**src/rtl/uart_tx_if.sv**
```systemverilog
// Handshake and serial-line bundle between the TX interface stage and the
// uart_tx serializer. The interface stage is the master; the serializer is
// the slave.
interface uart_tx_if #(
  parameter int unsigned NB_DATA = 8
);
  logic               i_tick;
  logic               i_tx_start;
  logic [NB_DATA-1:0] i_data;
  logic               o_tx;
  logic               o_done_tx;

  modport master (
    output i_tick,
    output i_tx_start,
    output i_data,
    input  o_tx,
    input  o_done_tx
  );

  modport slave (
    input  i_tick,
    input  i_tx_start,
    input  i_data,
    output o_tx,
    output o_done_tx
  );
endinterface

```
**src/rtl/uart_tx.sv**
```systemverilog
// UART serializer: start bit, NB_DATA data bits LSB first, then a stop bit
// of SB_TICK baud ticks. Bit timing comes from the shared oversampling tick.
// o_done_tx is high while idle and a new word may be pushed.
module uart_tx #(
  parameter int unsigned NB_DATA = 8,
  parameter int unsigned N_TICKS = 16,
  parameter int unsigned SB_TICK = 16
) (
  input  logic     i_clk,
  input  logic     i_rst,
  uart_tx_if.slave bus
);

  localparam int unsigned S_MAX = (N_TICKS > SB_TICK) ? N_TICKS : SB_TICK;
  localparam int unsigned S_W   = (S_MAX > 1) ? $clog2(S_MAX) : 1;
  localparam int unsigned N_W   = (NB_DATA > 1) ? $clog2(NB_DATA) : 1;

  localparam logic [S_W-1:0] S_LAST_BIT  = S_W'(N_TICKS - 1);
  localparam logic [S_W-1:0] S_LAST_STOP = S_W'(SB_TICK - 1);
  localparam logic [N_W-1:0] N_LAST      = N_W'(NB_DATA - 1);

  typedef enum logic [1:0] {
    IDLE  = 2'd0,
    START = 2'd1,
    DATA  = 2'd2,
    STOP  = 2'd3
  } state_e;

  state_e             state_q, state_d;
  logic [S_W-1:0]     s_q, s_d;
  logic [N_W-1:0]     n_q, n_d;
  logic [NB_DATA-1:0] shift_q, shift_d;
  logic               tx_q, tx_d;

  // Next-state, counter and shift-register logic for the frame sequencer.
  always_comb begin
    state_d = state_q;
    s_d     = s_q;
    n_d     = n_q;
    shift_d = shift_q;
    case (state_q)
      IDLE: begin
        // A tick coincident with the accepted strobe is deliberately not counted.
        if (bus.i_tx_start) begin
          shift_d = bus.i_data;
          s_d     = '0;
          state_d = START;
        end
      end
      START: begin
        if (bus.i_tick) begin
          if (s_q == S_LAST_BIT) begin
            s_d     = '0;
            n_d     = '0;
            state_d = DATA;
          end else begin
            s_d = s_q + 1'b1;
          end
        end
      end
      DATA: begin
        if (bus.i_tick) begin
          if (s_q == S_LAST_BIT) begin
            s_d     = '0;
            shift_d = shift_q >> 1;
            if (n_q == N_LAST) begin
              state_d = STOP;
            end else begin
              n_d = n_q + 1'b1;
            end
          end else begin
            s_d = s_q + 1'b1;
          end
        end
      end
      STOP: begin
        if (bus.i_tick) begin
          if (s_q == S_LAST_STOP) begin
            s_d     = '0;
            state_d = IDLE;
          end else begin
            s_d = s_q + 1'b1;
          end
        end
      end
      default: begin
        state_d = IDLE;
        s_d     = '0;
        n_d     = '0;
      end
    endcase
  end

  // Line level derived from the next state so the registered o_tx moves on
  // the same edge as the state and shift register.
  always_comb begin
    tx_d = 1'b1;
    case (state_d)
      IDLE:    tx_d = 1'b1;
      START:   tx_d = 1'b0;
      DATA:    tx_d = shift_d[0];
      STOP:    tx_d = 1'b1;
      default: tx_d = 1'b1;
    endcase
  end

  // State, counters, shift register and line register; async reset abandons any frame.
  always_ff @(posedge i_clk or negedge i_rst) begin
    if (!i_rst) begin
      state_q <= IDLE;
      s_q     <= '0;
      n_q     <= '0;
      shift_q <= '0;
      tx_q    <= 1'b1;
    end else begin
      state_q <= state_d;
      s_q     <= s_d;
      n_q     <= n_d;
      shift_q <= shift_d;
      tx_q    <= tx_d;
    end
  end

  assign bus.o_tx      = tx_q;
  assign bus.o_done_tx = (state_q == IDLE);

endmodule

```
**src/flat_wrapper.sv**
```systemverilog
// flat-port wrapper written by rule: the top's interface ports become plain ports
module uart_tx_flat 
#(
  parameter int unsigned NB_DATA = 8,
  parameter int unsigned N_TICKS = 16,
  parameter int unsigned SB_TICK = 16
)
  (i_clk, i_rst, bus_i_tick, bus_i_tx_start, bus_i_data, bus_o_tx, bus_o_done_tx);
  uart_tx_if #(.NB_DATA(NB_DATA)) bus_i ();
  input  logic i_clk;
  input  logic i_rst;
  input wire logic [$bits(bus_i.i_tick)-1:0] bus_i_tick;
  input wire logic [$bits(bus_i.i_tx_start)-1:0] bus_i_tx_start;
  input wire logic [$bits(bus_i.i_data)-1:0] bus_i_data;
  output wire logic [$bits(bus_i.o_tx)-1:0] bus_o_tx;
  output wire logic [$bits(bus_i.o_done_tx)-1:0] bus_o_done_tx;
  assign bus_i.i_tick = bus_i_tick;
  assign bus_i.i_tx_start = bus_i_tx_start;
  assign bus_i.i_data = bus_i_data;
  assign bus_o_tx = bus_i.o_tx;
  assign bus_o_done_tx = bus_i.o_done_tx;
  uart_tx #(.NB_DATA(NB_DATA), .N_TICKS(N_TICKS), .SB_TICK(SB_TICK)) u_core (.i_clk(i_clk), .i_rst(i_rst), .bus(bus_i));
endmodule
```
**config.mk**
```make
export PLATFORM = asap7
export DESIGN_NAME = uart_tx_flat
export DESIGN_NICKNAME = d
export VERILOG_FILES = /design/src/rtl/uart_tx_if.sv /design/src/rtl/uart_tx.sv /design/src/flat_wrapper.sv
export SDC_FILE = /design/constraint.sdc
export NUM_CORES = 1
export LEC_CHECK = 0
export ABC_CLOCK_PERIOD_IN_PS = 250
export CORE_ASPECT_RATIO = 1.1
export CORE_MARGIN = 1
export CORE_UTILIZATION = 55
export CORNER = TC
export CTS_BUF_LIST = BUFx4_ASAP7_75t_R BUFx8_ASAP7_75t_R BUFx16f_ASAP7_75t_R
export DETAILED_ROUTE_END_ITERATION = 6
export DONT_BUFFER_PORTS = 1
export GPL_TIMING_DRIVEN = 0
export MAX_ROUTING_LAYER = M5
export PLACE_DENSITY = 0.84
export SETUP_SLACK_MARGIN = 50.0
export SLEW_MARGIN = 20
export SYNTH_ARGS = -nofsm -noshare
export SYNTH_HDL_FRONTEND = slang
export SYNTH_SLANG_ARGS = --single-unit
```
**constraint.sdc**
```tcl
# times in ps, capacitances in fF
create_clock -name i_clk -period 250 [get_ports i_clk]
set_clock_uncertainty 15 [all_clocks]
set_input_delay 75 -clock i_clk [delete_from_list [all_inputs] [get_ports i_clk]]
set_output_delay 75 -clock i_clk [all_outputs]
set_load 10 [all_outputs]
```
==> results of run 1 <==
-- cell families after synthesis --
family	after synthesis	share of synthesized area
DFF	18	0.4776
other	1	0.003061
buffers and inverters	26	0.09796
and+or+nand+nor	26	0.1704
AOI/OAI and AO/OA	32	0.2398
xor gates and xnor gates	1	0.01122
-- final timing paths --
check / startpoint / end / slack [ps] / cells past startpoint
worst min-delay path: i_rst / u_core.state_q[0] / 15 / 1
worst max register to register: u_core.s_q[3] / u_core.bus.o_tx / -19 / 5
max in group asynchronous: i_rst / u_core.bus.o_tx / 162 / 1
worst max-delay path: u_core.s_q[3] / u_core.bus.o_tx / -19 / 5
min in group i_clk: bus_i_tx_start / u_core.shift_q[7] / 16 / 1
worst min register to register: u_core.shift_q[6] / u_core.shift_q[6] / 56 / 2
-- placed cells by master, fill, tap and decap left out, types with 2 or more instances in the layout --
cell and count:
DFFASRHQNx1_ASAP7_75t_R 18, TIEHIx1_ASAP7_75t_R 18, INVx1_ASAP7_75t_R 17, BUFx3_ASAP7_75t_R 14, AO21x1_ASAP7_75t_R 12, AO32x1_ASAP7_75t_R 9
BUFx6f_ASAP7_75t_R 8, AND3x1_ASAP7_75t_R 6, OR3x1_ASAP7_75t_R 5, AOI21x1_ASAP7_75t_R 4, OA21x2_ASAP7_75t_R 3, NOR2x1_ASAP7_75t_R 3
BUFx4_ASAP7_75t_R 3, NAND2x2_ASAP7_75t_R 2, OR4x1_ASAP7_75t_R 2, OR2x2_ASAP7_75t_R 2, NAND2x1_ASAP7_75t_R 2, INVx2_ASAP7_75t_R 2
AND2x4_ASAP7_75t_R 2, OAI21x1_ASAP7_75t_R 2, BUFx2_ASAP7_75t_R 2
-- worst max-delay path, delay by kind of cell (launching register included) --
family / cells / cell delay (ps)
xor gates and xnor gates: 1 / 38
AOI/OAI and AO/OA: 1 / 19
DFF: 1 / 67
and+or+nand+nor: 3 / 114
-- registers in the layout (all words and copies together), names as in the netlist --
register and flops:
u_core.state_q 2, u_core.n_q 3, u_core.shift_q 8, u_core.bus.o_tx 1, u_core.s_q 4
-- power by group --
| part | total, W | switching, W | internal [W] | leakage [nW] |
|---|---|---|---|---|
| Sequential | 0.000152 | 0.0000205 | 0.000131 | 3.08 |
| Clock | 0.0000465 | 0.0000247 | 0.0000218 | 0.358 |
| Combinational | 0.000220 | 0.000112 | 0.000107 | 12.1 |
-- layer usage --
metal	GRT usage	vias up	part of all wire
M7	-	-	0
M6	-	0	0
M5	0.04130	0	0.049
M4	0.01530	13	0.078
M3	0.1589	69	0.56
M2	0.1465	621	0.31
M1	-	416	-
-- through the flow --
stage	area [um2]	util	total power [W]	TNS (ps)	hold slack, ps
6_report	19.01	0.7711	0.0004179	-61.34	14.62
5_1_grt	19.01	0.7711	0.0004284	-84.24	13.51
4_1_cts	17.88	0.7250	0.0003892	-65.97	13.74
3_5_place_dp	16.26	0.6594	0.0003134	-166.5	35.06
3_3_place_gp	16.26	0.6594	0.0003098	-120.7	34.83
2_1_floorplan	15.15	-	0.0002993	-49.68	33.33
-- repair_timing --
action / in CTS / in global routing
pin swaps: 5 / 14
endpoints found under the setup margin: 20 / 20
hold buffers: 1 / 0
cloned: 1 / 0
gates resized for setup: 10 / 8
setup buffers: 9 / 9
hold endpoints to repair: 18 / 0
-- final cells by class --
class                           count  area, um2
Fill cell                         114      5.642
Inverter                           21      1.021
Sequential cell                    18      6.823
Buffer                              5     0.6124
Tap cell                           38      1.108
Timing Repair Buffer               20      2.041
Clock buffer                        3     0.3062
Multi-Input combinational cell     59      6.313
Tie cell                           18     0.7873
==> results.ini, run 1 <==
[final_layout]
finalNetCount=158
instances_no_fill=182
num_antenna_cells=0
drive_above_1_share=0.3056
area_growth_pct=33.06

[detailed_routing]
dr.pass1.iters=2
drt-total-wl_um=309
wl_m4_um=24
via_per_inst=6.148
vias=1119
route.antenna.remaining_nets=0
m3RoutedLength_um=172
routedWlPerCell_um=1.698
routedLengthm2_um=97
number_of_violations_reported_at_the_end_of_detailed_routing_iteration_0=41
remaining_drc_errors=0

[yosys]
synth_seq_area_share=0.4776
post-synth-top-area-cell=DFFASRHQNx1_ASAP7_75t_R
synth_cell_types=24
commonest_cells_in_the_netlist=INVx1_ASAP7_75t_R (20), DFFASRHQNx1_ASAP7_75t_R (18), AO21x1_ASAP7_75t_R (12), AO32x1_ASAP7_75t_R (9), AND3x1_ASAP7_75t_R (7)
ys_warn_count=1
postSynthRegisterBits=18
synth_top_area_frac=0.4776
synth_top_flop_cell=DFFASRHQNx1_ASAP7_75t_R
mappedNetlistArea_um2=14.29
synthMostInstantiatedCell=INVx1_ASAP7_75t_R
synth_async_sr_flop_share=1.000
per_instance_average_area_after_synthesis_um2=0.1374
synth.top_cells.by_area=DFFASRHQNx1_ASAP7_75t_R (48%), AO21x1_ASAP7_75t_R (7.3%), AO32x1_ASAP7_75t_R (7.3%)
synth_cells=104

[worst_setup_path]
worstSetupPathType=flop to flop
timing.critical_path.cells=OR4x1 > OR3x1 > XNOR2x2 > OR2x2 > OA21x2
worstPathArrival_ps=289
timing.critical_path.from_type=flop
crit_path_top_delay_cell=DFFASRHQNx1_ASAP7_75t_R
critPathMaxFanout=4
category_of_the_worst_setup_path_capture_point=flop
cp_data_required_time_ps=269
critical_path.max_stage_delay_ps=67

[power]
cellPowerDensity_mw_per_mm2=21980
vdd.ir_drop.worst_mv=8.320
power.leakage_nw=15.57

[grt]
pin_count_of_the_biggest_net_entering_global_routing=19
grt_pass1_wl_um=473
grt_overflow=0
number_of_global_route_vias_before_repair=1050
grt_use_total=0.09637

[place]
gp_congestion=0.5130
port_buffers=0
detailedPlacementHpwl_um=186.1
placed_cells=159
place_worst_setup_slack_ps=-34.03

[run_status]
violated_checks=setup timing
outcome=finished with violations

[timing]
tightest_slew_ps=80.92
final.period_utilization=1.077
slew-limit-headroom=0.7471
setup_viol=5
final_hold_viol_count=0
final_period_minus_worst_setup_slack_ps=269.3
finalWorstSetupSlack_ps=-19.34
max_freq_ghz=3.713
grt_setup_unrepaired=true
drv_slew=0

[die]
initial_core_utilization=0.5795
die_area_um2=50.38
floorplan.die.width_um=6.859
die_h_um=7.345
rows=19
num_io_pins=14
design.core.area_um2=24.65

[clock_network]
tritoncts_clock_tree=done
max-clock-path-buffers=2
cts_inserted_buffers=3
clock_sink_count=18
worst_skew_pair.late_latency_ps=50
clk_pin_slew_ps=19
cts.root.buffer_cell=BUFx4_ASAP7_75t_R
htreeDepth=1

[run]
drv_cap=0

[hold_path]
hold_path.class=input port to async pin

Note: power is estimated with default switching activity, not from simulation.
==> run 2, diff against run 1 <==
--- a/config.mk
+++ b/config.mk
@@ -5,17 +5,17 @@
 export SDC_FILE = /design/constraint.sdc
 export NUM_CORES = 1
 export LEC_CHECK = 0
-export ABC_CLOCK_PERIOD_IN_PS = 250
+export ABC_CLOCK_PERIOD_IN_PS = 310
 export CORE_ASPECT_RATIO = 1.1
 export CORE_MARGIN = 1
-export CORE_UTILIZATION = 55
+export CORE_UTILIZATION = 60
 export CORNER = TC
 export CTS_BUF_LIST = BUFx4_ASAP7_75t_R BUFx8_ASAP7_75t_R BUFx16f_ASAP7_75t_R
 export DETAILED_ROUTE_END_ITERATION = 6
 export DONT_BUFFER_PORTS = 1
 export GPL_TIMING_DRIVEN = 0
 export MAX_ROUTING_LAYER = M5
-export PLACE_DENSITY = 0.84
+export PLACE_DENSITY = 0.86
 export SETUP_SLACK_MARGIN = 50.0
 export SLEW_MARGIN = 20
 export SYNTH_ARGS = -nofsm -noshare
==> constraint.sdc (replaced) <==
# times in ps, capacitances in fF
create_clock -name i_clk -period 310 [get_ports i_clk]
set_clock_uncertainty 15 [all_clocks]
set_input_delay 93 -clock i_clk [delete_from_list [all_inputs] [get_ports i_clk]]
set_output_delay 93 -clock i_clk [all_outputs]
set_load 10 [all_outputs]
==> run 2 against run 1 <==
  * Sequential share of layout area rose by 2.4 points
  * Worst hold slack improved by 5.4 ps
  * Critical endpoint is now bus_o_done_tx
  * Via count fell by 5.0%
  * Count of clock-buffer cells in the layout rose by 1
  * The flow now finishes without violations
  * Critical path depth fell by 2
==> results.ini, run 2 (synthesized netlist as in run 1, its figures left out) <==
[die]
die_area_um2=47.34  ; was 50.38 um2
rows=18  ; was 19
design.core.area_um2=22.31  ; was 24.65 um2
initial_core_utilization=0.6405  ; was 0.5795
die_h_um=7.117  ; was 7.345 um
num_io_pins=14  ; unchanged
floorplan.die.width_um=6.652  ; was 6.859 um

[timing]
max_freq_ghz=3.545
final.period_utilization=0.9098
drv_slew=0  ; unchanged
finalWorstSetupSlack_ps=27.95  ; was -19.34 ps
grt_setup_unrepaired=true  ; unchanged
tightest_slew_ps=53.17  ; was 80.92 ps
totalNegativeSetupSlack_ps=0  ; was -61.34 ps
final_hold_viol_count=0  ; unchanged
setup_viol=0  ; was 5
slew-limit-headroom=0.8338  ; was 0.7471
final_period_minus_worst_setup_slack_ps=282.1

[grt]
grt_pass1_wl_um=445  ; was 473 um
number_of_global_route_vias_before_repair=1040  ; was 1050
pin_count_of_the_biggest_net_entering_global_routing=12  ; was 19
grt_overflow=0  ; unchanged
grt_use_total=0.09899  ; was 0.09637

[worst_setup_path]
worst-path-buf-inv=2  ; was 0
critPathMaxFanout=4  ; unchanged
cp_data_required_time_ps=202  ; was 269 ps
worstPathArrival_ps=174  ; was 289 ps
kind_of_cell_adding_the_most_delay_to_the_critical_path=flip-flops  ; was simple AND/OR/NAND/NOR gates
crit_path_top_delay_cell=DFFASRHQNx1_ASAP7_75t_R  ; unchanged
worstSetupPathType=flop to output pin  ; was flop to flop
critical_path.max_stage_delay_ps=63  ; was 67 ps
category_of_the_worst_setup_path_capture_point=output pin  ; was flop
timing.critical_path.cells=BUFx6f > NAND2x2 > INVx4  ; was OR4x1 > OR3x1 > XNOR2x2 > OR2x2 > OA21x2
timing.critical_path.from_type=flop  ; unchanged

[hold_path]
hold_path.class=input port to async pin  ; unchanged

[detailed_routing]
route.antenna.remaining_nets=0  ; unchanged
number_of_violations_reported_at_the_end_of_detailed_routing_iteration_0=42  ; was 41
routedWlPerCell_um=1.535  ; was 1.698 um
remaining_drc_errors=0  ; unchanged
dr.pass1.iters=2  ; unchanged
vias=1063  ; was 1119
drt-total-wl_um=264  ; was 309 um
via_per_inst=6.180  ; was 6.148

[place]
place_worst_setup_slack_ps=28.69  ; was -34.03 ps
placedInstanceArea_um2=16.17  ; was 16.26 um2
port_buffers=0  ; unchanged
detailedPlacementHpwl_um=183.8  ; was 186.1 um
gp_congestion=0.5137  ; was 0.5130

[final_layout]
num_antenna_cells=0  ; unchanged
drive_above_1_share=0.2500  ; was 0.3056
postLayoutCellArea_um2=17.83  ; was 19.01 um2
area_growth_pct=24.80  ; was 33.06%
largestRegisters=u_core.shift_q x8, u_core.s_q x4, u_core.n_q x3  ; unchanged
finalNetCount=149  ; was 158
most-common-layout-cells=DFFASRHQNx1_ASAP7_75t_R (18), TIEHIx1_ASAP7_75t_R (18), INVx1_ASAP7_75t_R (17), AO21x1_ASAP7_75t_R (12), BUFx3_ASAP7_75t_R (10)  ; was DFFASRHQNx1_ASAP7_75t_R (18), TIEHIx1_ASAP7_75t_R (18), INVx1_ASAP7_75t_R (17), BUFx3_ASAP7_75t_R (14), AO21x1_ASAP7_75t_R (12)
fillerInstances=108  ; was 114
largest_register_ffs=8  ; unchanged
regMostFlops=u_core.shift_q  ; unchanged

[clock_network]
cts.root.buffer_cell=BUFx4_ASAP7_75t_R  ; unchanged
tritoncts_clock_tree=done  ; unchanged
max-clock-path-buffers=2  ; unchanged
cts_inserted_buffers=3  ; unchanged
clk_pin_slew_ps=20  ; was 19 ps
clock_sink_count=18  ; unchanged
htreeDepth=1  ; unchanged
worst_skew_pair.late_latency_ps=51  ; was 50 ps

[run_status]
outcome=finished, final reports clean  ; was finished with violations

[power]
power.leakage_nw=12.90  ; was 15.57 nW
p_total_w=0.0003318  ; was 0.0004179 W
cellPowerDensity_mw_per_mm2=18610  ; was 21980 mW/mm2
vdd.ir_drop.worst_mv=6.350  ; was 8.320 mV

[run]
drv_cap=0  ; unchanged

==> run 2: cell count changes in the layout (fill, tap and decap cells not counted), sizes merged <==
| cell | previous run | this run |
|---|---|---|
| BUF | 28 | 20 |
==> run 2: final timing paths <==
path / from / end / slack [ps] / cells past startpoint
setup / recovery: u_core.state_q[0] / bus_o_done_tx / 28 / 3
hold / removal: i_rst / u_core.shift_q[0] / 20 / 1
setup reg to reg: u_core.state_q[1] / u_core.bus.o_tx / 35 / 8
hold reg to reg: u_core.n_q[0] / u_core.n_q[0] / 54 / 1
max in group asynchronous: i_rst / u_core.bus.o_tx / 230 / 1
min in group i_clk: bus_i_tx_start / u_core.shift_q[7] / 31 / 1
==> run 2: what timing repair did <==
action                                  4_1_cts  5_1_grt
resized for setup                             6        3
gates cloned                                  0        0
endpoints found under the hold margin         8       10
pin swaps                                     2        2
endpoints found under the setup margin       12        9
hold buffers                                  1        1
setup buffers                                 8        1
==> run 2: area by class of cell <==
cell class,count,area [um2],share of cell area
plain buffers,5,0.6124,0.03434
clock buffers,4,0.4811,0.02698
inverters,21,1.006,0.05642
multi-input cells,59,6.080,0.3410
flip-flops and latches,18,6.823,0.3827
well taps,36,1.050,0.05887
tie cells,18,0.7873,0.04415
repair buffers,11,0.9914,0.05560
==> run 2: layer usage <==
layer  share of wire  global-route usage  vias up  routed length [um]
M1                 -                   -      399                   -
M6                 0                   -        0                   0
M3              0.51              0.1595       68                 135
M7                 0                   -        -                   0
M5             0.076             0.03888        0                  20
M4             0.083             0.02482       20                  22
M2              0.32              0.1477      576                  85
==> run 2: stage by stage <==
step	util	hold WS, ps	instances
final	0.7993	20.03	172
after detailed placement	0.7248	52.86	157
after CTS	0.7889	0.08164	170
after global placement	0.7248	53.21	157
after global routing	0.7993	19.42	172
after floorplan	-	50.82	121
==> run 2: power by group <==
part	switching [W]	leakage, nW	internal, W
Combinational	0.0000838	9.23	0.0000765
Sequential	0.0000158	3.08	0.000106
Clock	0.0000217	0.597	0.0000283
Total	0.000121	12.9	0.000211
==> run 2: worst reg2reg max path, delay by kind of cell, from the launching register on <==
family,cells,stage delay [ps]
flops,1,62
compound gates,2,45
simple gates,3,78
buf+inv,3,61
